The PDK used here is ASAP7 with modified .lib files: the timing, capacitance and power values were changed, while the .lef, .gds and wire RC files are unchanged. All results below are for the modified .lib, and differ from what the original PDK gives.

--- src/rtl/muldiv_unit_pkg.sv ---
// RV32M multiply/divide shared constants.
// funct3 op encodings, FSM states and operand signedness helpers.
package muldiv_unit_pkg;

  localparam logic [2:0] MUL_F3    = 3'd0;
  localparam logic [2:0] MULH_F3   = 3'd1;
  localparam logic [2:0] MULHSU_F3 = 3'd2;
  localparam logic [2:0] MULHU_F3  = 3'd3;
  localparam logic [2:0] DIV_F3    = 3'd4;
  localparam logic [2:0] DIVU_F3   = 3'd5;
  localparam logic [2:0] REM_F3    = 3'd6;
  localparam logic [2:0] REMU_F3   = 3'd7;

  typedef enum logic [1:0] {
    S_IDLE = 2'd0,
    S_RUN  = 2'd1,
    S_FIX  = 2'd2
  } state_t;

  function automatic logic a_signed(input logic [2:0] f);
    return (f == MULH_F3) || (f == MULHSU_F3) ||
           (f == DIV_F3)  || (f == REM_F3);
  endfunction

  function automatic logic b_signed(input logic [2:0] f);
    return (f == MULH_F3) || (f == DIV_F3) ||
           (f == REM_F3);
  endfunction

endpackage

--- src/rtl/muldiv_unit_register.sv ---
// Plain enabled register with synchronous active-high reset.
// Holds the muldiv result between done pulses.
module muldiv_unit_register #(
  parameter int N = 32
) (
  input  logic         clk,
  input  logic         rst,
  input  logic         ena,
  input  logic [N-1:0] d,
  output logic [N-1:0] q
);

  always_ff @(posedge clk) begin
    if (rst)
      q <= '0;
    else if (ena)
      q <= d;
  end

endmodule

--- src/rtl/muldiv_unit.sv ---
// Iterative RV32M multiply/divide unit.
// One shift-add or shift-subtract step per clock over operand magnitudes.
module muldiv_unit
  import muldiv_unit_pkg::*;
#(
  parameter int BUS_WIDTH = 32
) (
  input  logic                 clk,
  input  logic                 rst,
  input  logic                 start,
  input  logic [2:0]           funct3,
  input  logic [BUS_WIDTH-1:0] opA,
  input  logic [BUS_WIDTH-1:0] opB,
  output logic                 busy,
  output logic                 done,
  output logic [BUS_WIDTH-1:0] result
);

  localparam int W  = BUS_WIDTH;
  localparam int CW = $clog2(W);

  state_t r_state;
  state_t w_next;

  logic [2*W-1:0] r_acc;
  logic [W-1:0]   r_b;
  logic [CW-1:0]  r_cnt;
  logic [2:0]     r_op;
  logic           r_nega;
  logic           r_negq;
  logic           r_bz;
  logic           r_done;

  logic           w_na;
  logic           w_nb;
  logic [W-1:0]   w_maga;
  logic [W-1:0]   w_magb;
  logic [W:0]     w_addend;
  logic [W:0]     w_sum;
  logic [W:0]     w_trial;
  logic [2*W-1:0] w_mul_nxt;
  logic [2*W-1:0] w_div_nxt;
  logic [2*W-1:0] w_prod;
  logic [W-1:0]   w_qmag;
  logic [W-1:0]   w_rmag;
  logic [W-1:0]   w_quo;
  logic [W-1:0]   w_rem;
  logic [W-1:0]   w_res;
  logic           w_fix;

  assign w_na   = a_signed(funct3) & opA[W-1];
  assign w_nb   = b_signed(funct3) & opB[W-1];
  assign w_maga = w_na ? -opA : opA;
  assign w_magb = w_nb ? -opB : opB;

  // multiply: acc = {partial high, multiplier bits shifting out}
  assign w_addend  = r_acc[0] ? {1'b0, r_b} : '0;
  assign w_sum     = {1'b0, r_acc[2*W-1:W]} + w_addend;
  assign w_mul_nxt = {w_sum, r_acc[W-1:1]};

  // divide: acc = {partial remainder, dividend/quotient bits}
  assign w_trial   = r_acc[2*W-1:W-1] - {1'b0, r_b};
  assign w_div_nxt = w_trial[W]
                   ? {r_acc[2*W-2:0], 1'b0}
                   : {w_trial[W-1:0], r_acc[W-2:0], 1'b1};

  always_ff @(posedge clk) begin
    if (rst)
      r_state <= S_IDLE;
    else
      r_state <= w_next;
  end

  always_comb begin
    w_next = r_state;
    unique case (r_state)
      S_IDLE: if (start) w_next = S_RUN;
      S_RUN:  if (r_cnt == '0) w_next = S_FIX;
      S_FIX:  w_next = S_IDLE;
      default: w_next = S_IDLE;
    endcase
  end

  always_ff @(posedge clk) begin
    if (rst) begin
      r_acc  <= '0;
      r_b    <= '0;
      r_cnt  <= '0;
      r_op   <= '0;
      r_nega <= 1'b0;
      r_negq <= 1'b0;
      r_bz   <= 1'b0;
      r_done <= 1'b0;
    end else begin
      r_done <= (r_state == S_FIX);
      unique case (r_state)
        S_IDLE: begin
          if (start) begin
            r_acc  <= {{W{1'b0}}, w_maga};
            r_b    <= w_magb;
            r_cnt  <= CW'(W - 1);
            r_op   <= funct3;
            r_nega <= w_na;
            r_negq <= w_na ^ w_nb;
            r_bz   <= (opB == '0);
          end
        end
        S_RUN: begin
          r_acc <= r_op[2] ? w_div_nxt : w_mul_nxt;
          r_cnt <= r_cnt - 1'b1;
        end
        default: ;
      endcase
    end
  end

  // a zero divisor leaves remainder = |A|, so the sign fix restores opA
  assign w_prod = r_negq ? -r_acc : r_acc;
  assign w_qmag = r_acc[W-1:0];
  assign w_rmag = r_acc[2*W-1:W];
  assign w_quo  = r_bz ? '1 : (r_negq ? -w_qmag : w_qmag);
  assign w_rem  = r_nega ? -w_rmag : w_rmag;

  always_comb begin
    w_res = w_rem;
    unique case (r_op)
      MUL_F3:    w_res = w_prod[W-1:0];
      MULH_F3:   w_res = w_prod[2*W-1:W];
      MULHSU_F3: w_res = w_prod[2*W-1:W];
      MULHU_F3:  w_res = w_prod[2*W-1:W];
      DIV_F3:    w_res = w_quo;
      DIVU_F3:   w_res = w_quo;
      default:   w_res = w_rem;
    endcase
  end

  assign w_fix = (r_state == S_FIX);

  muldiv_unit_register #(.N(W)) u_res (
    .clk (clk),
    .rst (rst),
    .ena (w_fix),
    .d   (w_res),
    .q   (result)
  );

  assign busy = (r_state != S_IDLE);
  assign done = r_done;

endmodule

--- config.mk ---
export PLATFORM = asap7
export DESIGN_NAME = muldiv_unit
export DESIGN_NICKNAME = d
export VERILOG_FILES = /design/src/rtl/muldiv_unit_pkg.sv /design/src/rtl/muldiv_unit_register.sv /design/src/rtl/muldiv_unit.sv
export SDC_FILE = /design/constraint.sdc
export NUM_CORES = 1
export LEC_CHECK = 0
export BC_NLDM_LIB_FILES = /design/modified/asap7sc7p5t_AO_RVT_FF_nldm_211120.lib /design/modified/asap7sc7p5t_INVBUF_RVT_FF_nldm_220122.lib /design/modified/asap7sc7p5t_OA_RVT_FF_nldm_211120.lib /design/modified/asap7sc7p5t_SIMPLE_RVT_FF_nldm_211120.lib /design/modified/asap7sc7p5t_SEQ_RVT_FF_nldm_220123.lib
export BUFFER_PORTS_ARGS = -buffer_cell BUFx2_ASAP7_75t_R
export CAP_MARGIN = 30
export CORE_MARGIN = 2
export CORE_UTILIZATION = 30
export CORNER = BC
export CTS_BUF_LIST = BUFx8_ASAP7_75t_R
export DETAILED_ROUTE_END_ITERATION = 8
export GPL_ROUTABILITY_DRIVEN = 0
export SLEW_MARGIN = 40
export SYNTH_ARGS = -nofsm -noshare
export SYNTH_HDL_FRONTEND = slang
export SYNTH_SLANG_ARGS = --single-unit
--- constraint.sdc ---
# times in ps, capacitances in fF
create_clock -name clk -period 290 [get_ports clk]
set_clock_uncertainty 5 [all_clocks]
set_input_delay 58 -clock clk [delete_from_list [all_inputs] [get_ports clk]]
set_output_delay 58 -clock clk [all_outputs]
set_load 1 [all_outputs]
--- asap7_excerpts/config.mk ---
# Excerpt of asap7/config.mk
# The design's config.mk overrides what is set with ?=.
export DONT_USE_CELLS          = *x1p*_ASAP7* *xp*_ASAP7*
export DONT_USE_CELLS          += SDF* ICG*
export PLACE_DENSITY ?= 0.60
export MIN_ROUTING_LAYER       ?= M2
export MIN_CLK_ROUTING_LAYER   ?= M4
export MAX_ROUTING_LAYER       ?= M7
--- asap7_excerpts/tech.lef ---
# Excerpt of asap7/lef/asap7_tech_1x_201209.lef
LAYER M2
  TYPE ROUTING ;
  DIRECTION HORIZONTAL ;
  WIDTH 0.018 ;
  PITCH 0.045 0.036 ;
END M2
LAYER M3
  TYPE ROUTING ;
  DIRECTION VERTICAL ;
  PITCH 0.036 ;
  WIDTH 0.018 ;
END M3
LAYER M4
  TYPE ROUTING ;
  DIRECTION HORIZONTAL ;
  PITCH 0.048 ;
  WIDTH 0.024 ;
END M4
LAYER M5
  TYPE ROUTING ;
  DIRECTION VERTICAL ;
  PITCH 0.048 ;
  WIDTH 0.024 ;
END M5
LAYER M6
  TYPE ROUTING ;
  DIRECTION HORIZONTAL ;
  PITCH 0.064 ;
  WIDTH 0.032 ;
END M6
LAYER M7
  TYPE ROUTING ;
  DIRECTION VERTICAL ;
  PITCH 0.064 ;
  WIDTH 0.032 ;
  TYPE ROUTING ;
  DIRECTION VERTICAL ;
END M7
# Excerpt of asap7/lef/asap7sc7p5t_28_R_1x_220121a.lef
SITE asap7sc7p5t
  CLASS CORE ;
  SIZE 0.054 BY 0.270 ;
END asap7sc7p5t
--- asap7_excerpts/setRC.tcl ---
# Excerpt of asap7/setRC.tcl
# kohm/um and fF/um, for estimates until the routed wires are extracted.
set_layer_rc -layer M2 -resistance 4.62311E-02 -capacitance 1.84542E-01
set_layer_rc -layer M3 -resistance 3.63251E-02 -capacitance 1.53955E-01
set_layer_rc -layer M4 -resistance 2.03083E-02 -capacitance 1.89434E-01
set_layer_rc -layer M5 -resistance 1.93005E-02 -capacitance 1.71593E-01
set_layer_rc -layer M6 -resistance 1.18619E-02 -capacitance 1.76146E-01
set_layer_rc -layer M7 -resistance 1.25311E-02 -capacitance 1.47030E-01
set_wire_rc -signal -resistance 3.23151E-02 -capacitance 1.73323E-01
set_wire_rc -clock -resistance 5.13971E-02 -capacitance 1.44549E-01
--- asap7_excerpts/modified/cells.lib ---
/* modified .lib: these are not the original PDK's values */
/* An excerpt, not the whole library; the values are the modified ones that the flow read. Cells:
   for some kinds of gate, the type with the most total area after synthesis of run 1. Some cells of
   the worst setup path after layout of run 1 are included. Some of that path's arcs have their
   delay table, with only the index points near the path's slews and loads. Where several tables fit
   an arc's edges, the slowest sets its delay; tables that set no delay on this path are left out.
   The other tables are samples, cut to their first index points. Units and nominal conditions, the
   same in each file, are given once. Other cells, attributes and tables are omitted. */
/* /design/modified/asap7sc7p5t_AO_RVT_FF_nldm_211120.lib (modified) */
library (asap7sc7p5t_AO_RVT_FF_nldm_211120) {
  delay_model : table_lookup;
  capacitive_load_unit (1,ff);
  leakage_power_unit : "1pW";
  time_unit : "1ps";
  voltage_unit : "1V";
  nom_voltage : 0.77;
  lu_table_template (delay_template_7x7_x1) {
    variable_1 : input_net_transition;
    variable_2 : total_output_net_capacitance;
  }
  power_lut_template (power_template_7x7_x1) {
    variable_1 : input_transition_time;
    variable_2 : total_output_net_capacitance;
  }
  cell (AO21x1_ASAP7_75t_R) {
    area : 0.08748;
    leakage_power () {
      value : 124.663;
    }
    pin (Y) {
      direction : output;
      function : "(A1 * A2) + (B)";
      internal_power () {
        related_pin : "B";
        when : "(!A1 * !A2)";
        rise_power (power_template_7x7_x1) {
          index_1 ("5, 10, 20");
          index_2 ("0.72, 1.44, 2.88");
          values ( \
            "0.0859485, 0.0899919, 0.0934984", \
            "0.0818216, 0.0851488, 0.0887782", \
            "0.0794052, 0.0824212, 0.0862541" \
          );
        }
      }
    }
    pin (A1) {
      direction : input;
      capacitance : 0.545607;
      rise_capacitance : 0.545607;
      fall_capacitance : 0.538205;
    }
    pin (A2) {
      direction : input;
      capacitance : 0.558072;
      rise_capacitance : 0.558072;
      fall_capacitance : 0.557921;
    }
    pin (B) {
      direction : input;
      capacitance : 0.558327;
      rise_capacitance : 0.5516;
      fall_capacitance : 0.558327;
    }
  }
  cell (AO32x1_ASAP7_75t_R) {
    area : 0.11664;
    pin (Y) {
      direction : output;
      function : "(A1 * A2 * A3) + (B1 * B2)";
      timing () {
        related_pin : "A2";
        timing_sense : positive_unate;
        timing_type : combinational;
        when : "(A1 * A3 * B1 * !B2)";
        cell_fall (delay_template_7x7_x1) {
          index_1 ("5, 10");
          index_2 ("1.44, 2.88, 5.76");
          values ( \
            "20.4134, 24.0881, 30.5433", \
            "21.4551, 25.1357, 31.6187" \
          );
        }
      }
    }
    pin (A1) {
      direction : input;
      capacitance : 0.489221;
      rise_capacitance : 0.484909;
      fall_capacitance : 0.489221;
    }
    pin (A2) {
      direction : input;
      capacitance : 0.413369;
      rise_capacitance : 0.413369;
      fall_capacitance : 0.410421;
    }
    pin (A3) {
      direction : input;
      capacitance : 0.455354;
      rise_capacitance : 0.455354;
      fall_capacitance : 0.452172;
    }
    pin (B1) {
      direction : input;
      capacitance : 0.4276;
      rise_capacitance : 0.42694;
      fall_capacitance : 0.4276;
    }
    pin (B2) {
      direction : input;
      capacitance : 0.389918;
      rise_capacitance : 0.389918;
      fall_capacitance : 0.3854;
    }
  }
}
/* /design/modified/asap7sc7p5t_INVBUF_RVT_FF_nldm_220122.lib (modified) */
library (asap7sc7p5t_INVBUF_RVT_FF_nldm_211120) {
  lu_table_template (delay_template_7x7_x1) {
    variable_1 : input_net_transition;
    variable_2 : total_output_net_capacitance;
  }
  cell (BUFx2_ASAP7_75t_R) {
    area : 0.0729;
    leakage_power () {
      value : 80.8901;
    }
    pin (Y) {
      direction : output;
      function : "A";
    }
    pin (A) {
      direction : input;
      capacitance : 0.634746;
      rise_capacitance : 0.634746;
      fall_capacitance : 0.634377;
    }
  }
  cell (BUFx6f_ASAP7_75t_R) {
    area : 0.1458;
    pin (Y) {
      direction : output;
      function : "A";
      timing () {
        related_pin : "A";
        timing_sense : positive_unate;
        timing_type : combinational;
        cell_fall (delay_template_7x7_x1) {
          index_1 ("10, 20, 40");
          index_2 ("5.76, 11.52, 23.04");
          values ( \
            "12.287, 14.5509, 18.5296", \
            "14.8295, 17.0519, 21.0284", \
            "18.5238, 20.8493, 24.9116" \
          );
        }
      }
    }
    pin (A) {
      direction : input;
      capacitance : 1.46648;
      rise_capacitance : 1.46648;
      fall_capacitance : 1.46258;
    }
  }
  cell (INVx1_ASAP7_75t_R) {
    area : 0.04374;
    leakage_power () {
      value : 26.093;
    }
    pin (Y) {
      direction : output;
      function : "!A";
      timing () {
        related_pin : "A";
        timing_sense : negative_unate;
        timing_type : combinational;
        cell_rise (delay_template_7x7_x1) {
          index_1 ("5, 10, 20");
          index_2 ("0.72, 1.44");
          values ( \
            "5.19954, 7.1766", \
            "6.6792, 8.86013", \
            "8.7732, 11.6701" \
          );
        }
      }
    }
    pin (A) {
      direction : input;
      capacitance : 0.512787;
      rise_capacitance : 0.512759;
      fall_capacitance : 0.512787;
    }
  }
}
/* /design/modified/asap7sc7p5t_OA_RVT_FF_nldm_211120.lib (modified) */
library (asap7sc7p5t_OA_RVT_FF_nldm_211120) {
  lu_table_template (delay_template_7x7_x1) {
    variable_1 : input_net_transition;
    variable_2 : total_output_net_capacitance;
  }
  cell (OA211x2_ASAP7_75t_R) {
    area : 0.11664;
    leakage_power () {
      value : 136.239;
    }
    pin (Y) {
      direction : output;
      function : "(A1 * B * C) + (A2 * B * C)";
    }
    pin (A1) {
      direction : input;
      capacitance : 0.422109;
      rise_capacitance : 0.418578;
      fall_capacitance : 0.422109;
    }
    pin (A2) {
      direction : input;
      capacitance : 0.444927;
      rise_capacitance : 0.444652;
      fall_capacitance : 0.444927;
    }
    pin (B) {
      direction : input;
      capacitance : 0.340873;
      rise_capacitance : 0.340873;
      fall_capacitance : 0.335627;
    }
    pin (C) {
      direction : input;
      capacitance : 0.348864;
      rise_capacitance : 0.348864;
      fall_capacitance : 0.342531;
    }
  }
  cell (OA22x2_ASAP7_75t_R) {
    area : 0.1458;
    pin (Y) {
      direction : output;
      function : "(A1 * B1) + (A1 * B2) + (A2 * B1) + (A2 * B2)";
      timing () {
        related_pin : "B1";
        timing_sense : positive_unate;
        timing_type : combinational;
        when : "(A1 * !A2 * !B2)";
        cell_rise (delay_template_7x7_x1) {
          index_1 ("10, 20");
          index_2 ("1.44, 2.88, 5.76");
          values ( \
            "14.2906, 16.3414, 19.8428", \
            "15.8646, 17.8966, 21.3848" \
          );
        }
      }
    }
    pin (A1) {
      direction : input;
      capacitance : 0.476435;
      rise_capacitance : 0.470472;
      fall_capacitance : 0.476435;
    }
    pin (A2) {
      direction : input;
      capacitance : 0.506681;
      rise_capacitance : 0.506445;
      fall_capacitance : 0.506681;
    }
    pin (B1) {
      direction : input;
      capacitance : 0.439298;
      rise_capacitance : 0.439298;
      fall_capacitance : 0.439029;
    }
    pin (B2) {
      direction : input;
      capacitance : 0.482201;
      rise_capacitance : 0.482201;
      fall_capacitance : 0.477064;
    }
  }
}
/* /design/modified/asap7sc7p5t_SIMPLE_RVT_FF_nldm_211120.lib (modified) */
library (asap7sc7p5t_SIMPLE_RVT_FF_nldm_250407) {
  lu_table_template (delay_template_7x7) {
    variable_1 : input_net_transition;
    variable_2 : total_output_net_capacitance;
  }
  power_lut_template (power_template_7x7) {
    variable_1 : input_transition_time;
    variable_2 : total_output_net_capacitance;
  }
  cell (AND2x2_ASAP7_75t_R) {
    area : 0.08748;
    cell_leakage_power : 70.3699;
    leakage_power () {
      value : 70.3699;
    }
    pin (Y) {
      direction : output;
      function : "(A * B)";
      timing () {
        related_pin : "A";
        timing_sense : positive_unate;
        timing_type : combinational;
        cell_rise (delay_template_7x7) {
          index_1 ("5, 10");
          index_2 ("1.44, 2.88");
          values ( \
            "14.22, 16.6549", \
            "15.1692, 17.6017" \
          );
        }
      }
    }
    pin (A) {
      direction : input;
      capacitance : 0.531595;
      rise_capacitance : 0.531595;
      fall_capacitance : 0.520982;
    }
    pin (B) {
      direction : input;
      capacitance : 0.54239;
      rise_capacitance : 0.541571;
      fall_capacitance : 0.54239;
    }
  }
  cell (MAJx2_ASAP7_75t_R) {
    area : 0.13122;
    cell_leakage_power : 136.354;
    leakage_power () {
      value : 136.354;
    }
    pin (Y) {
      direction : output;
      function : "(A * B) + (A * C) + (B * C)";
      timing () {
        related_pin : "A";
        timing_sense : positive_unate;
        timing_type : combinational;
        cell_rise (delay_template_7x7) {
          index_1 ("5, 10");
          index_2 ("1.44, 2.88");
          values ( \
            "10.7173, 12.3754", \
            "11.6488, 13.3043" \
          );
        }
      }
    }
    pin (A) {
      direction : input;
      capacitance : 0.719497;
      rise_capacitance : 0.719497;
      fall_capacitance : 0.719163;
    }
    pin (B) {
      direction : input;
      capacitance : 1.36326;
      rise_capacitance : 1.35122;
      fall_capacitance : 1.36326;
    }
    pin (C) {
      direction : input;
      capacitance : 1.174;
      rise_capacitance : 1.17122;
      fall_capacitance : 1.174;
    }
  }
  cell (NAND2x1_ASAP7_75t_R) {
    area : 0.08748;
    cell_leakage_power : 88.3576;
    leakage_power () {
      value : 88.3576;
    }
    pin (Y) {
      direction : output;
      function : "(!A) + (!B)";
      timing () {
        related_pin : "A";
        timing_sense : negative_unate;
        timing_type : combinational;
        cell_rise (delay_template_7x7) {
          index_1 ("10, 20");
          index_2 ("0.72, 1.44, 2.88");
          values ( \
            "9.95762, 12.0927, 16.2464", \
            "13.032, 15.5724, 19.8898" \
          );
        }
      }
    }
    pin (A) {
      direction : input;
      capacitance : 1.23004;
      rise_capacitance : 1.23004;
      fall_capacitance : 1.19165;
    }
    pin (B) {
      direction : input;
      capacitance : 1.23183;
      rise_capacitance : 1.22999;
      fall_capacitance : 1.23183;
    }
  }
  cell (NOR2x1_ASAP7_75t_R) {
    area : 0.08748;
    cell_leakage_power : 57.7999;
    leakage_power () {
      value : 57.7999;
    }
    pin (Y) {
      direction : output;
      function : "(!A * !B)";
      timing () {
        related_pin : "B";
        timing_sense : negative_unate;
        timing_type : combinational;
        cell_rise (delay_template_7x7) {
          index_1 ("10, 20, 40");
          index_2 ("1.44, 2.88, 5.76");
          values ( \
            "5.75236, 8.07988, 12.6283", \
            "7.26052, 9.98472, 14.5557", \
            "9.21454, 12.7716, 18.355" \
          );
        }
      }
    }
    pin (A) {
      direction : input;
      capacitance : 0.904235;
      rise_capacitance : 0.873783;
      fall_capacitance : 0.904235;
    }
    pin (B) {
      direction : input;
      capacitance : 0.916478;
      rise_capacitance : 0.916478;
      fall_capacitance : 0.914851;
    }
  }
  cell (OR2x2_ASAP7_75t_R) {
    area : 0.08748;
    cell_leakage_power : 80.0993;
    leakage_power () {
      value : 80.0993;
    }
    pin (Y) {
      direction : output;
      function : "(A) + (B)";
      timing () {
        related_pin : "A";
        timing_sense : positive_unate;
        timing_type : combinational;
        cell_rise (delay_template_7x7) {
          index_1 ("5, 10, 20");
          index_2 ("1.44, 2.88");
          values ( \
            "8.85589, 10.3162", \
            "9.82353, 11.28", \
            "11.6473, 13.1037" \
          );
        }
      }
    }
    pin (A) {
      direction : input;
      capacitance : 0.516707;
      rise_capacitance : 0.50536;
      fall_capacitance : 0.516707;
    }
    pin (B) {
      direction : input;
      capacitance : 0.514838;
      rise_capacitance : 0.514838;
      fall_capacitance : 0.514324;
    }
  }
  cell (XNOR2x1_ASAP7_75t_R) {
    area : 0.17496;
    pin (Y) {
      direction : output;
      function : "(A * B) + (!A * !B)";
      timing () {
        related_pin : "B";
        timing_sense : positive_unate;
        timing_type : combinational;
        when : "A";
        cell_rise (delay_template_7x7) {
          index_1 ("5, 10, 20");
          index_2 ("0.72, 1.44");
          values ( \
            "10.5984, 11.6685", \
            "11.2832, 12.3499", \
            "12.5574, 13.6355" \
          );
        }
      }
    }
    pin (A) {
      direction : input;
      capacitance : 1.69803;
      rise_capacitance : 1.65295;
      fall_capacitance : 1.69803;
    }
    pin (B) {
      direction : input;
      capacitance : 1.71623;
      rise_capacitance : 1.7018;
      fall_capacitance : 1.71623;
    }
  }
  cell (XNOR2x2_ASAP7_75t_R) {
    area : 0.16038;
    cell_leakage_power : 128.123;
    leakage_power () {
      value : 128.123;
    }
    pin (Y) {
      direction : output;
      function : "(A * B) + (!A * !B)";
      internal_power () {
        related_pin : "B";
        rise_power (power_template_7x7) {
          index_1 ("5, 10, 20");
          index_2 ("1.44, 2.88");
          values ( \
            "1.24282, 1.26244", \
            "1.23095, 1.24939", \
            "1.22375, 1.24256" \
          );
        }
      }
    }
    pin (A) {
      direction : input;
      capacitance : 1.09306;
      rise_capacitance : 1.08659;
      fall_capacitance : 1.09306;
    }
    pin (B) {
      direction : input;
      capacitance : 1.02448;
      rise_capacitance : 1.02448;
      fall_capacitance : 0.927399;
    }
  }
}
/* /design/modified/asap7sc7p5t_SEQ_RVT_FF_nldm_220123.lib (modified) */
library (asap7sc7p5t_SEQ_RVT_FF_nldm_220123) {
  lu_table_template (delay_template_7x7) {
    variable_1 : input_net_transition;
    variable_2 : total_output_net_capacitance;
  }
  power_lut_template (passive_power_template_7x1) {
    variable_1 : input_transition_time;
  }
  cell (DFFHQNx1_ASAP7_75t_R) {
    area : 0.2916;
    leakage_power () {
      value : 191.386;
    }
    pin (QN) {
      direction : output;
      function : "IQN";
    }
    pin (CLK) {
      direction : input;
      capacitance : 0.412388;
      rise_capacitance : 0.408785;
      fall_capacitance : 0.412388;
      internal_power () {
        when : "(!D * !QN)";
        fall_power (passive_power_template_7x1) {
          index_1 ("5, 10, 20");
          values ( \
            "0.416065, 0.412706, 0.409717" \
          );
        }
      }
    }
    pin (D) {
      direction : input;
      capacitance : 0.490866;
      rise_capacitance : 0.490866;
      fall_capacitance : 0.489212;
    }
    ff (IQN,IQNN) {
      clocked_on : "CLK";
      next_state : "!D";
    }
  }
  cell (DFFHQNx2_ASAP7_75t_R) {
    area : 0.30618;
    pin (QN) {
      direction : output;
      function : "IQN";
      timing () {
        related_pin : "CLK";
        timing_sense : non_unate;
        timing_type : rising_edge;
        cell_fall (delay_template_7x7) {
          index_1 ("10, 20");
          index_2 ("11.52, 23.04");
          values ( \
            "38.9666, 48.9315", \
            "40.6886, 50.6539" \
          );
        }
      }
    }
    pin (CLK) {
      direction : input;
      capacitance : 0.412348;
      rise_capacitance : 0.408758;
      fall_capacitance : 0.412348;
    }
    pin (D) {
      direction : input;
      capacitance : 0.491027;
      rise_capacitance : 0.491027;
      fall_capacitance : 0.489351;
    }
    ff (IQN,IQNN) {
      clocked_on : "CLK";
      next_state : "!D";
    }
  }
}
(results with the modified .lib)
Cells and area after synthesis of run 1, for the excerpt's cell types --
Cells by type:
- DFFHQNx1 | number 142, area of all instances 41.407 um^2
- XNOR2x2 | number 247, area of all instances 39.614 um^2
- AO21x1 | number 202, area of all instances 17.671 um^2
- OA211x2 | number 129, area of all instances 15.047 um^2
- AND2x2 | number 159, area of all instances 13.909 um^2
- BUFx2 | number 185, area of all instances 13.486 um^2
- NOR2x1 | number 71, area of all instances 6.211 um^2
- NAND2x1 | number 69, area of all instances 6.036 um^2
- MAJx2 | number 43, area of all instances 5.642 um^2
- OR2x2 | number 62, area of all instances 5.424 um^2
- INVx1 | number 117, area of all instances 5.118 um^2
- AO32x1 | number 36, area of all instances 4.199 um^2
- OA22x2 | number 8, area of all instances 1.166 um^2
- XNOR2x1 | number 6, area of all instances 1.050 um^2
- BUFx6f | number 6, area of all instances 0.875 um^2
- other types (34) | number 541, area of all instances 64.881 um^2
- total | number 2023, area of all instances 241.736 um^2

Slew, load and delay along the final worst setup path of run 1 --
Loads are pin plus wire capacitance. Wire resistance can move a delay away from a plain table lookup.
Launch: path kind flip-flop to flip-flop, launch clock arrival 45.6 ps
Arc by arc:
- DFFHQNx2 | pins CLK to QN, edge in and out rise to fall, wire delay to the input 0.0 ps, input transition 11.8 ps, output load 11.87 fF, cell delay 39.1 ps
- BUFx6f | pins A to Y, edge in and out fall to fall, wire delay to the input 1.3 ps, input transition 28.8 ps, output load 15.31 fF, cell delay 17.7 ps
- NOR2x1 | pins B to Y, edge in and out fall to rise, wire delay to the input 6.0 ps, input transition 23.9 ps, output load 1.82 fF, cell delay 8.4 ps
- XNOR2x2 | pins B to Y, edge in and out rise to fall, wire delay to the input 0.1 ps, input transition 11.0 ps, output load 1.77 fF, cell delay 19.6 ps
- AO32x1 | pins A2 to Y, edge in and out fall to fall, wire delay to the input 0.1 ps, input transition 7.2 ps, output load 2.08 fF, cell delay 22.4 ps
- OA211x2 | pins C to Y, edge in and out fall to fall, wire delay to the input 0.1 ps, input transition 13.9 ps, output load 2.24 fF, cell delay 25.1 ps
- AO211x2 | pins C to Y, edge in and out fall to fall, wire delay to the input 0.4 ps, input transition 10.9 ps, output load 1.86 fF, cell delay 16.5 ps
- AO222x2 | pins C1 to Y, edge in and out fall to fall, wire delay to the input 0.1 ps, input transition 8.2 ps, output load 2.24 fF, cell delay 27.5 ps
- AO221x1 | pins B2 to Y, edge in and out fall to fall, wire delay to the input 0.3 ps, input transition 12.2 ps, output load 2.52 fF, cell delay 24.4 ps
- NAND2x1 | pins A to Y, edge in and out fall to rise, wire delay to the input 0.2 ps, input transition 16.2 ps, output load 0.71 fF, cell delay 11.8 ps
- OA22x2 | pins B1 to Y, edge in and out rise to rise, wire delay to the input 0.1 ps, input transition 12.2 ps, output load 1.91 fF, cell delay 15.2 ps
- XNOR2x1 | pins B to Y, edge in and out rise to rise, wire delay to the input 0.2 ps, input transition 8.5 ps, output load 0.76 fF, cell delay 11.1 ps
- AO222x2 | pins C1 to Y, edge in and out rise to rise, wire delay to the input 0.1 ps, input transition 8.3 ps, output load 0.59 fF, cell delay 15.5 ps
End of the path: data arrival time 308.9 ps, data required time 322.3 ps, slack 13.3 ps

(results with the modified .lib)
==> impl_metrics.tcl, run 1 <==
set metrics [dict create \
    outcome "complete, no violations" \
    drtPass1Iterations 4 \
    grt_pass1_vias 16800 \
    num_rows 104 \
    first_iter_violations 509 \
    path_class "flop to flop" \
    ctsResizeCount 0 \
    drt-wirelength-per-cell_um 2.89 \
    fin_crit_sh 0.954 \
    dieWidth_um 32.4 \
    endpoint_kind "flop" \
    path_clk_slew_ps 12 \
    port_buffers 103 \
    synth_top_area_share 0.171 \
    dieArea_um2 1050 \
    rr_startpoint "r_acc[0]$_SDFFE_PP0P_" \
    reg2reg_slack_ps 13 \
    dp.cells 2294 \
    via_count 19100 \
    post_cts.repair.setup_buffers 0 \
    hold_path.class "flop to flop" \
    drive_gt1_frac 0.525 \
    r2r_end "r_acc[56]$_SDFFE_PP0P_" \
    ios 104 \
    fmax_ghz 3.61 \
    p_leak_nw 201 \
    worstSetupEndpoint "r_acc[56]$_SDFFE_PP0P_" \
    postSynth.asyncResetShare 0 \
    synthToLayoutAreaGrowth_pct 6.59 \
    design_area_um2 258 \
    hold_buffers 0 \
    wl_um 6710 \
    rsz0062_at_grt "false" \
    timing_hold_violations_final 0 \
    fin_tns_setup_ps 0 \
    root_buffer "BUFx8" \
    tritoncts "done" \
    nets 2124 \
    post-synth-top-count-cell "XNOR2x2" \
    grt-ovfl-total 0 \
    grt_pass1_wl_um 9860 \
    syn-num-nets 2095 \
    worst_path_most_repeated_cell "AO222x2" \
    synthCells 2023 \
    synth_seq_cells 142 \
    place_area_um2 251 \
    diodes 0 \
    ir_drop_mv 3.78 \
    core_area_um2 795 \
    layout.cells.non_filler 2326 \
    viasPerCell 8.19 \
    synth-seq-area-share 0.171 \
    critPathMaxFanout 16 \
    drt.antenna.violating_nets 0 \
    yosys-top-cells-count "247 x XNOR2x2, 202 x AO21x1, 185 x BUFx2" \
    cp_slowest_cell "DFFHQNx2" \
    drc 0 \
    cts_buffer_depth 2 \
    syn_area_um2 242 \
    cts.sinks 142 \
    syn_avg_cell_area_um2 0.119 \
    startpoint_type "flop" \
    grt_use_total 0.0752 \
    crit_arrival_ps 309 \
    worstSkewPairLatency_ps 46 \
    cts_buffers 17 \
    synthDistinctLibCells 49 \
    dp_hpwl_um 5270 \
    report.final.slew_viol_count 0 \
    worstRegToRegCells 12 \
    initial_core_util 0.304 \
    grt_max_degree 80 \
    timing.final.crit_period_ps 277 \
    max-cap-violations 0 \
    power_density_nw_per_um2 9720 \
    yosysTopAreaCell "DFFHQNx1" \
    critPathLaunch "r_acc[0]$_SDFFE_PP0P_" \
    crit_required_ps 322 \
    fp.dieH_um 32.4 \
    max_stage_delay_ps 39 \
    relSlewSlack 0.597 \
    tightest_slew_ps 129 \
    crit_chain "BUFx6f -> NOR2x1 -> XNOR2x2 -> AO32x1 -> OA211x2 -> AO211x2 -> AO222x2 -> AO221x1 -> NAND2x1 -> OA22x2 -> XNOR2x1 -> AO222x2" \
    synthTopCellsByArea "DFFHQNx1 17%, XNOR2x2 16%, AO21x1 7.3%" \
    setup_violations 0 \
    htree_levels 4 \
    synth_flop_cell "DFFHQNx1" \
    yosys_warnings 1 \
]
cells in the final DEF, fill, tap and decap left out, types with 5 or more instances in the layout:
cell type and n:
XNOR2x2 247, AO21x1 200, AND2x2 159, DFFHQNx1 141, OA211x2 129, INVx1 117
BUFx3 105, BUFx2 103, OA21x2 93, AND3x1 85, NOR2x1 71, NAND2x1 69
OR2x2 62, XOR2x2 49, OR3x1 46, MAJx2 43, OAI21x1 41, AOI21x1 40
AO32x1 36, AOI211x1 29, AND4x1 25, AO221x1 23, BUFx8 18, AO222x2 15
OR4x1 11, AO22x1 9, OA22x2 8, OAI22x1 8, OR5x1 7, AND5x1 6
XNOR2x1 6, BUFx6f 6, INVx6 5
report_power, final:
part	total (mW)	switching, mW	internal [mW]
logic	1.40	0.665	0.735
clock network	0.516	0.330	0.186
registers	0.588	0.104	0.485
layout make-up:
cell class / count / area (um^2)
Inverter: 121 / 5.35
Clock buffer: 18 / 3.15
Fill cell: 3677 / 537
Multi-Input combinational cell: 1556 / 179
Tap cell: 261 / 7.61
Timing Repair Buffer: 214 / 17.6
Clock inverter: 14 / 3.12
Sequential cell: 142 / 41.4
layer usage:
| layer | vias up | GRT usage | routed length (um) |
|---|---|---|---|
| M4 | 105 | 0.0177 | 575 |
| M5 | 0 | 0.0163 | 167 |
| M3 | 1160 | 0.153 | 3290 |
| M2 | 10700 | 0.176 | 2680 |
| M1 | 7130 | - | - |
| M6 | 0 | 0 | 0 |
| M7 | - | 0 | 0 |
registers in the layout (all words and copies together), names as in the netlist:
signal,cells
done,1
r_acc,64
r_b,32
r_bz,1
r_cnt,5
r_nega,1
r_negq,1
r_op,3
r_state,2
u_res.q,32
kinds of logic (layout without fill, tap and decap cells):
| group | count (synthesis) | count (layout) | share of synthesized area |
|---|---|---|---|
| adders and majority gates | 45 | 45 | 0.0250 |
| and+or+nand+nor | 556 | 556 | 0.210 |
| DFF | 142 | 142 | 0.171 |
| AOI/OAI and AO/OA | 653 | 653 | 0.307 |
| xor gates and xnor gates | 302 | 302 | 0.201 |
| buffers and inverters | 325 | 367 | 0.0865 |
worst min path at each step:
stage	startpoint	to	slack (ps)	cells past startpoint
finish	u_res.q[10]$_SDFFE_PP0P_	u_res.q[10]$_SDFFE_PP0P_	22	1
global route	opA[4]	r_acc[4]$_SDFFE_PP0P_	22	3
CTS	u_res.q[16]$_SDFFE_PP0P_	u_res.q[16]$_SDFFE_PP0P_	22	1
detailed placement	u_res.q[16]$_SDFFE_PP0P_	u_res.q[16]$_SDFFE_PP0P_	22	1
global placement	u_res.q[16]$_SDFFE_PP0P_	u_res.q[16]$_SDFFE_PP0P_	22	1
floorplan	u_res.q[10]$_SDFFE_PP0P_	u_res.q[10]$_SDFFE_PP0P_	21	1
critical path: cells and delay by family, from the launching register on:
| kind | cells | cell delay, ps |
|---|---|---|
| buffers and inverters | 1 | 18 |
| XOR/XNOR | 2 | 31 |
| AO/OA/AOI/OAI | 7 | 147 |
| flip-flops | 1 | 39 |
| AND/OR/NAND/NOR | 2 | 20 |
stage by stage:
stage               setup WS (ps)  power, mW  hold slack, ps  utilization
floorplan                   0.736       1.81            20.6            -
global placement             4.68       1.98            21.7        0.316
detailed placement           5.04       1.99            21.8        0.316
CTS                          17.3       2.50            22.1        0.324
global route                 6.23       2.60            22.0        0.324
finish                       13.3       2.50            22.0        0.324
No activity file was read; power rests on OpenSTA's default activity.
==> inputs of run 2 (changes only) <==
--- a/config.mk
+++ b/config.mk
@@ -14,6 +14,8 @@
 export CTS_BUF_LIST = BUFx8_ASAP7_75t_R
 export DETAILED_ROUTE_END_ITERATION = 8
 export GPL_ROUTABILITY_DRIVEN = 0
+export PLACE_DENSITY = 0.53
+export SETUP_SLACK_MARGIN = 20.0
 export SLEW_MARGIN = 40
 export SYNTH_ARGS = -nofsm -noshare
 export SYNTH_HDL_FRONTEND = slang
(results with the modified .lib)
==> run 2 against run 1 <==
Core utilization about the same. Die area unchanged. Non-clock buffer count up 13. Global-route usage up 0.23 points. Power down 1.0%. Final area about the same. Routed wire length up 2.7%. Critical path depth unchanged.
==> impl_metrics.tcl, run 2 (synthesis gave the netlist of run 1 again) <==
set metrics [dict create \
    ir_drop_mv 2.77 \
    grt_pass1_vias 16700 \
    tritoncts "done" \
    path_class "flop to flop" \
    hold_path.class "flop to flop" \
    num_rows 104 \
    largest_register_ffs 64 \
    crit_required_ps 321 \
    crit_chain "BUFx6f -> NOR2x1 -> XNOR2x2 -> AO32x1 -> OA211x2 -> AO211x2 -> AO222x2 -> AO221x1 -> NAND2x1 -> OA22x2 -> XNOR2x1 -> AO222x2" \
    seq_area_um2 41.5 \
    min-delay-start "u_res.q[16]$_SDFFE_PP0P_" \
    switching_power_mw 1.07 \
    outcome "complete, no violations" \
    timing_hold_violations_final 0 \
    startpoint_type "flop" \
    critPathLaunch "r_acc[0]$_SDFFE_PP0P_" \
    worstRegToRegCells 12 \
    p_int_mw 1.41 \
    wl_um 6890 \
    dieWidth_um 32.4 \
    m2_usage 0.183 \
    crit_arrival_ps 301 \
    via_count 19000 \
    max_stage_delay_ps 33 \
    endpoint_kind "flop" \
    grt_pass1_wl_um 10100 \
    finalWorstSetupSlack_ps 20.0 \
    dieArea_um2 1050 \
    cts.sinks 142 \
    power.share.combinational 0.572 \
    rr_startpoint "r_acc[0]$_SDFFE_PP0P_" \
    reg2reg_slack_ps 20 \
    multi_input_area_um2 180 \
    tightest_slew_ps 150 \
    root_buffer "BUFx8" \
    use_m4 0.0172 \
    place_ws_ps 12.4 \
    nets 2137 \
    core_area_um2 795 \
    drtPass1Iterations 4 \
    fin_tns_setup_ps 0 \
    ios 104 \
    power_frac_clock 0.192 \
    relSlewSlack 0.530 \
    mostFrequentLayoutCells "247 x XNOR2x2, 199 x AO21x1, 159 x AND2x2" \
    critPathMaxFanout 23 \
    cts_buffers 17 \
    fillers 3716 \
    worstSkewPairLatency_ps 44 \
    grt_max_degree 80 \
    fin_crit_sh 0.931 \
    worst_path_most_repeated_cell "AO222x2" \
    drt.antenna.violating_nets 0 \
    grt_util_m3 0.157 \
    hold_depth 1 \
    first_iter_violations 552 \
    drive_gt1_frac 0.531 \
    dp_hpwl_um 5410 \
    drt-wirelength-per-cell_um 2.95 \
    cts_buffer_depth 2 \
    viasPerCell 8.14 \
    layout_commonest_cell "XNOR2x2" \
    drc 0 \
    max-cap-violations 0 \
    fp.dieH_um 32.4 \
    p_leak_nw 203 \
    path_clk_slew_ps 11 \
    port_buffers 103 \
    swShare 0.430 \
    timing.final.crit_period_ps 270 \
    cp_slowest_cell "DFFHQNx2" \
    top_register "r_acc" \
    initial_core_util 0.304 \
    power_density_nw_per_um2 9620 \
    grt-ovfl-total 0 \
    report.final.slew_viol_count 0 \
    grt_use_total 0.0775 \
    synthToLayoutAreaGrowth_pct 6.63 \
    setup_violations 0 \
    htree_levels 4 \
    hold_buffers 0 \
    diodes 0 \
    grt.busiest_layer "M2" \
    largestRegisters "r_acc x64, r_b x32, u_res.q x32" \
    fmax_ghz 3.70 \
    rsz0062_at_grt "true" \
    seq_power_share 0.236 \
]
==> run 2: cell count changes in the layout (fill, tap and decap cells not counted), moves of 3 or more <==
| cell | delta |
|---|---|
| BUFx3 | +10 |
| DFFHQNx2 | +3 |
| CKINVDCx6p67 | -3 |
| INVx6 | -4 |
| DFFHQNx1 | -3 |
==> run 2: final cells by class <==
type                       count  area share
clock buffer                  20      0.0136
multi-input combinational   1556       0.697
timing repair buffer         227      0.0737
clock inverter                11     0.00464
tap                          261      0.0295
inverter                     121      0.0208
sequential                   142       0.161
==> run 2: layer usage <==
metal	routed length, um	part of all wire	up-vias
M1	-	-	7155
M2	2840	0.41	10800
M3	3370	0.49	1004
M4	500	0.073	111
M5	179	0.026	2
M6	0	0	0
M7	0	0	-
==> run 2: worst max-delay path: cells and delay by family (launching register included) <==
kind / cells / cell delay, ps
AOI/OAI and AO/OA: 7 / 145
xor gates and xnor gates: 2 / 31
buffers and inverters: 1 / 16
DFF: 1 / 33
and+or+nand+nor: 2 / 21
==> run 2: worst paths after layout <==
kind,to
min reg2reg,u_res.q[16]$_SDFFE_PP0P_
min,u_res.q[16]$_SDFFE_PP0P_
max,r_acc[56]$_SDFFE_PP0P_
max reg2reg,r_acc[56]$_SDFFE_PP0P_
==> run 2: power groups by stage <==
stage | logic, mW | registers, mW | clock network (mW)
after global placement | 1.40 | 0.595 | 0
after detailed placement | 1.41 | 0.596 | 0
after CTS | 1.41 | 0.585 | 0.485
after global routing | 1.48 | 0.591 | 0.509
final | 1.42 | 0.585 | 0.476
after floorplan | 1.24 | 0.563 | 0
==> run 2: timing repair <==
action | in CTS | in global routing
endpoints found under the hold margin | 0 | 0
setup endpoints to repair | 1 | 15
pin swaps | 1 | 6
setup buffers | 1 | 8
resized for setup | 0 | 11
==> run 2: per-stage QoR <==
step	util	std cells	cell area, um^2	hold slack, ps	total power, mW
after floorplan	-	2023	243	20.6	1.81
after global placement	0.317	2298	252	21.6	2.00
after detailed placement	0.317	2298	252	21.4	2.00
after CTS	0.323	2330	257	22.0	2.48
after global routing	0.324	2338	258	22.7	2.58
final	0.324	2338	258	21.8	2.48
==> inputs of run 3 (changes only) <==
--- a/config.mk
+++ b/config.mk
@@ -8,15 +8,20 @@
 export BC_NLDM_LIB_FILES = /design/modified/asap7sc7p5t_AO_RVT_FF_nldm_211120.lib /design/modified/asap7sc7p5t_INVBUF_RVT_FF_nldm_220122.lib /design/modified/asap7sc7p5t_OA_RVT_FF_nldm_211120.lib /design/modified/asap7sc7p5t_SIMPLE_RVT_FF_nldm_211120.lib /design/modified/asap7sc7p5t_SEQ_RVT_FF_nldm_220123.lib
 export BUFFER_PORTS_ARGS = -buffer_cell BUFx2_ASAP7_75t_R
 export CAP_MARGIN = 30
+export CELL_PAD_IN_SITES_DETAIL_PLACEMENT = 1
+export CELL_PAD_IN_SITES_GLOBAL_PLACEMENT = 1
 export CORE_MARGIN = 2
 export CORE_UTILIZATION = 30
 export CORNER = BC
 export CTS_BUF_LIST = BUFx8_ASAP7_75t_R
 export DETAILED_ROUTE_END_ITERATION = 8
 export GPL_ROUTABILITY_DRIVEN = 0
-export PLACE_DENSITY = 0.53
+export PLACE_DENSITY = 0.62
+export REMOVE_ABC_BUFFERS = 1
 export SETUP_SLACK_MARGIN = 20.0
 export SLEW_MARGIN = 40
 export SYNTH_ARGS = -nofsm -noshare
 export SYNTH_HDL_FRONTEND = slang
+export SYNTH_HIERARCHICAL = 1
+export SYNTH_MINIMUM_KEEP_SIZE = 0
 export SYNTH_SLANG_ARGS = --single-unit
(results with the modified .lib)
==> run 3 against run 2 <==
Fmax decreased by 0.42%. Clock-buffer cell count fell by 2. Global-route usage rose by 0.29 points. Sequential cell count stayed put. Area after synthesis increased by 3.8%. Critical path depth unchanged. Core utilization grew 0.24 points. Cell count is 5.6% higher. Die area is 3.4% higher. Non-clock buffer count rose by 16.
==> impl_metrics.tcl, run 3 <==
set metrics [dict create \
    dp_hpwl_um 5830 \
    largest_register_ffs 64 \
    grt_use_total 0.0804 \
    m4_length_um 445 \
    port_buffers 103 \
    synth_top_area_share 0.165 \
    path_clk_slew_ps 11 \
    ir_drop_mv 4.01 \
    path_class "flop to flop" \
    seq_area_um2 41.5 \
    endpoint_kind "flop" \
    diodes 0 \
    syn_avg_cell_area_um2 0.118 \
    grt_max_degree 62 \
    synth_seq_cells 142 \
    first_iter_violations 497 \
    via_count 20100 \
    synthTopCellsByArea "DFFHQNx1 16%, XNOR2x2 14%, AO21x1 7.0%" \
    cts_buffers 17 \
    htree_levels 4 \
    startpoint_type "flop" \
    crit_chain "BUFx6f -> BUFx12f -> NOR2x1 -> XNOR2x2 -> AO32x1 -> AND2x2 -> AO31x2 -> AO21x1 -> AO221x1 -> XOR2x2 -> AO32x1 -> AO21x1" \
    rsz0062_at_grt "true" \
    initial_core_util 0.304 \
    fp.dieH_um 32.9 \
    yosys-top-cells-count "219 x XNOR2x2, 202 x AO21x1, 193 x BUFx2" \
    top_register "r_acc" \
    power_density_nw_per_um2 11000 \
    drt.antenna.violating_nets 0 \
    cp_num_buf_inv 2 \
    yosysTopAreaCell "DFFHQNx1" \
    largestRegisters "r_acc x64, r_b x32, u_res/q x32" \
    postSynth.asyncResetShare 0 \
    num_rows 106 \
    grt_pass1_vias 18800 \
    ios 104 \
    drc 0 \
    grt-ovfl-total 0 \
    layout_commonest_cell "XNOR2x2" \
    tightest_slew_ps 162 \
    syn_area_um2 251 \
    report.final.slew_viol_count 0 \
    viasPerCell 8.16 \
    max-cap-violations 0 \
    synthToLayoutAreaGrowth_pct 7.43 \
    hold_buffers 0 \
    m3_length_um 3730 \
    multi_input_area_um2 188 \
    dieWidth_um 32.9 \
    p_leak_nw 209 \
    drtPass1Iterations 6 \
    max_stage_delay_ps 26 \
    drive_gt1_frac 0.496 \
    place_area_um2 262 \
    synthCells 2134 \
    synthDistinctLibCells 52 \
    worstSkewPairLatency_ps 47 \
    fin_crit_sh 0.935 \
    hold_path.class "flop to flop" \
    critPathMaxFanout 34 \
    critPathTopFamily "compound AO/OA/AOI/OAI gates" \
    nets 2261 \
    synth_flop_cell "DFFHQNx1" \
    grt_pass1_wl_um 10900 \
    core_area_um2 825 \
    design_area_um2 270 \
    timing.final.crit_period_ps 271 \
    cp_slowest_cell "DFFHQNx1" \
    mostFrequentLayoutCells "219 x XNOR2x2, 201 x AO21x1, 139 x INVx1" \
    wl_um 7410 \
    post-synth-top-count-cell "XNOR2x2" \
    crit_required_ps 328 \
    wl_m2_um 3020 \
    outcome "complete, no violations" \
    setup_violations 0 \
    yosys_warnings 33 \
    drt-wirelength-per-cell_um 3.00 \
    fmax_ghz 3.69 \
    fillers 4757 \
    root_buffer "BUFx8" \
    cts.sinks 142 \
    relSlewSlack 0.492 \
    tritoncts "done" \
    dieArea_um2 1080 \
    fin_tns_setup_ps 0 \
    timing_hold_violations_final 0 \
    synth-seq-area-share 0.165 \
    cts_buffer_depth 2 \
    crit_arrival_ps 309 \
]
[run 3: area by class of cell]
cell class / count / area share
multi-input cells: 1645 / 0.698
flip-flops and latches: 142 / 0.154
repair buffers: 243 / 0.0766
well taps: 266 / 0.0288
inverters: 140 / 0.0228
clock buffers: 18 / 0.0117
clock inverters: 14 / 0.00795
[run 3: per-layer routing]
metal  up-vias  part of all wire  global-route usage
M7           -                 0                   0
M4         138             0.060              0.0144
M2       11500              0.41               0.185
M3         887              0.50               0.168
M1        7581                 -                   -
M5           4             0.028              0.0201
M6           0                 0                   0
[run 3: through the flow]
stage               worst slack, ps  cells  total power, mW   util  hold WS, ps
finish                         18.9   2468             2.96  0.327         23.5
CTS                            20.4   2458             2.95  0.325         23.0
global route                   16.2   2468             3.07  0.327         22.4
floorplan                      -111   1927             2.12      -         22.5
global placement               11.4   2420             2.43  0.317         23.4
detailed placement             10.2   2421             2.45  0.317         23.5
[run 3: final timing paths]
path                    startpoint                      end  slack [ps]  depth (start not counted)
max reg2reg  r_acc[0]$_SDFFE_PP0P_   r_acc[62]$_SDFFE_PP0P_          19                         12
min reg2reg  r_cnt[4]$_SDFFE_PP0P_  r_state[1]$_SDFFE_PP0P_          24                          1
max          r_acc[0]$_SDFFE_PP0P_   r_acc[62]$_SDFFE_PP0P_          19                         12
min          r_cnt[4]$_SDFFE_PP0P_  r_state[1]$_SDFFE_PP0P_          24                          1
[run 3: timing repair]
item | in CTS | in global routing
endpoints found under the setup margin | 15 | 22
gates resized for setup | 7 | 15
setup buffers | 5 | 10
pin swaps | 3 | 6
endpoints found under the hold margin | 0 | 0
cloned | 0 | 0
[run 3: cells by family (layout without fill, tap and decap cells)]
| logic type | count (synthesis) | after routing | share of synthesized area |
|---|---|---|---|
| and+or+nand+nor | 676 | 676 | 0.247 |
| AOI/OAI and AO/OA | 642 | 642 | 0.295 |
| buffers and inverters | 347 | 415 | 0.0887 |
| xor gates and xnor gates | 281 | 281 | 0.180 |
| DFF | 142 | 142 | 0.165 |
| adders and majority gates | 46 | 46 | 0.0246 |
[run 3: where the power goes]
group          switching [mW]  internal, mW
clock network           0.314         0.175
registers               0.114         0.484
logic                   0.914         0.957
total                    1.34          1.62
[run 3: worst register-to-register path: stages, from the launching register on]
cell and delay, ps:
DFFHQNx1 26, BUFx6f 14, BUFx12f 30, NOR2x1 27, XNOR2x2 20, AO32x1 25, AND2x2 19, AO31x2 12
AO21x1 20, AO221x1 24, XOR2x2 14, AO32x1 19, AO21x1 14
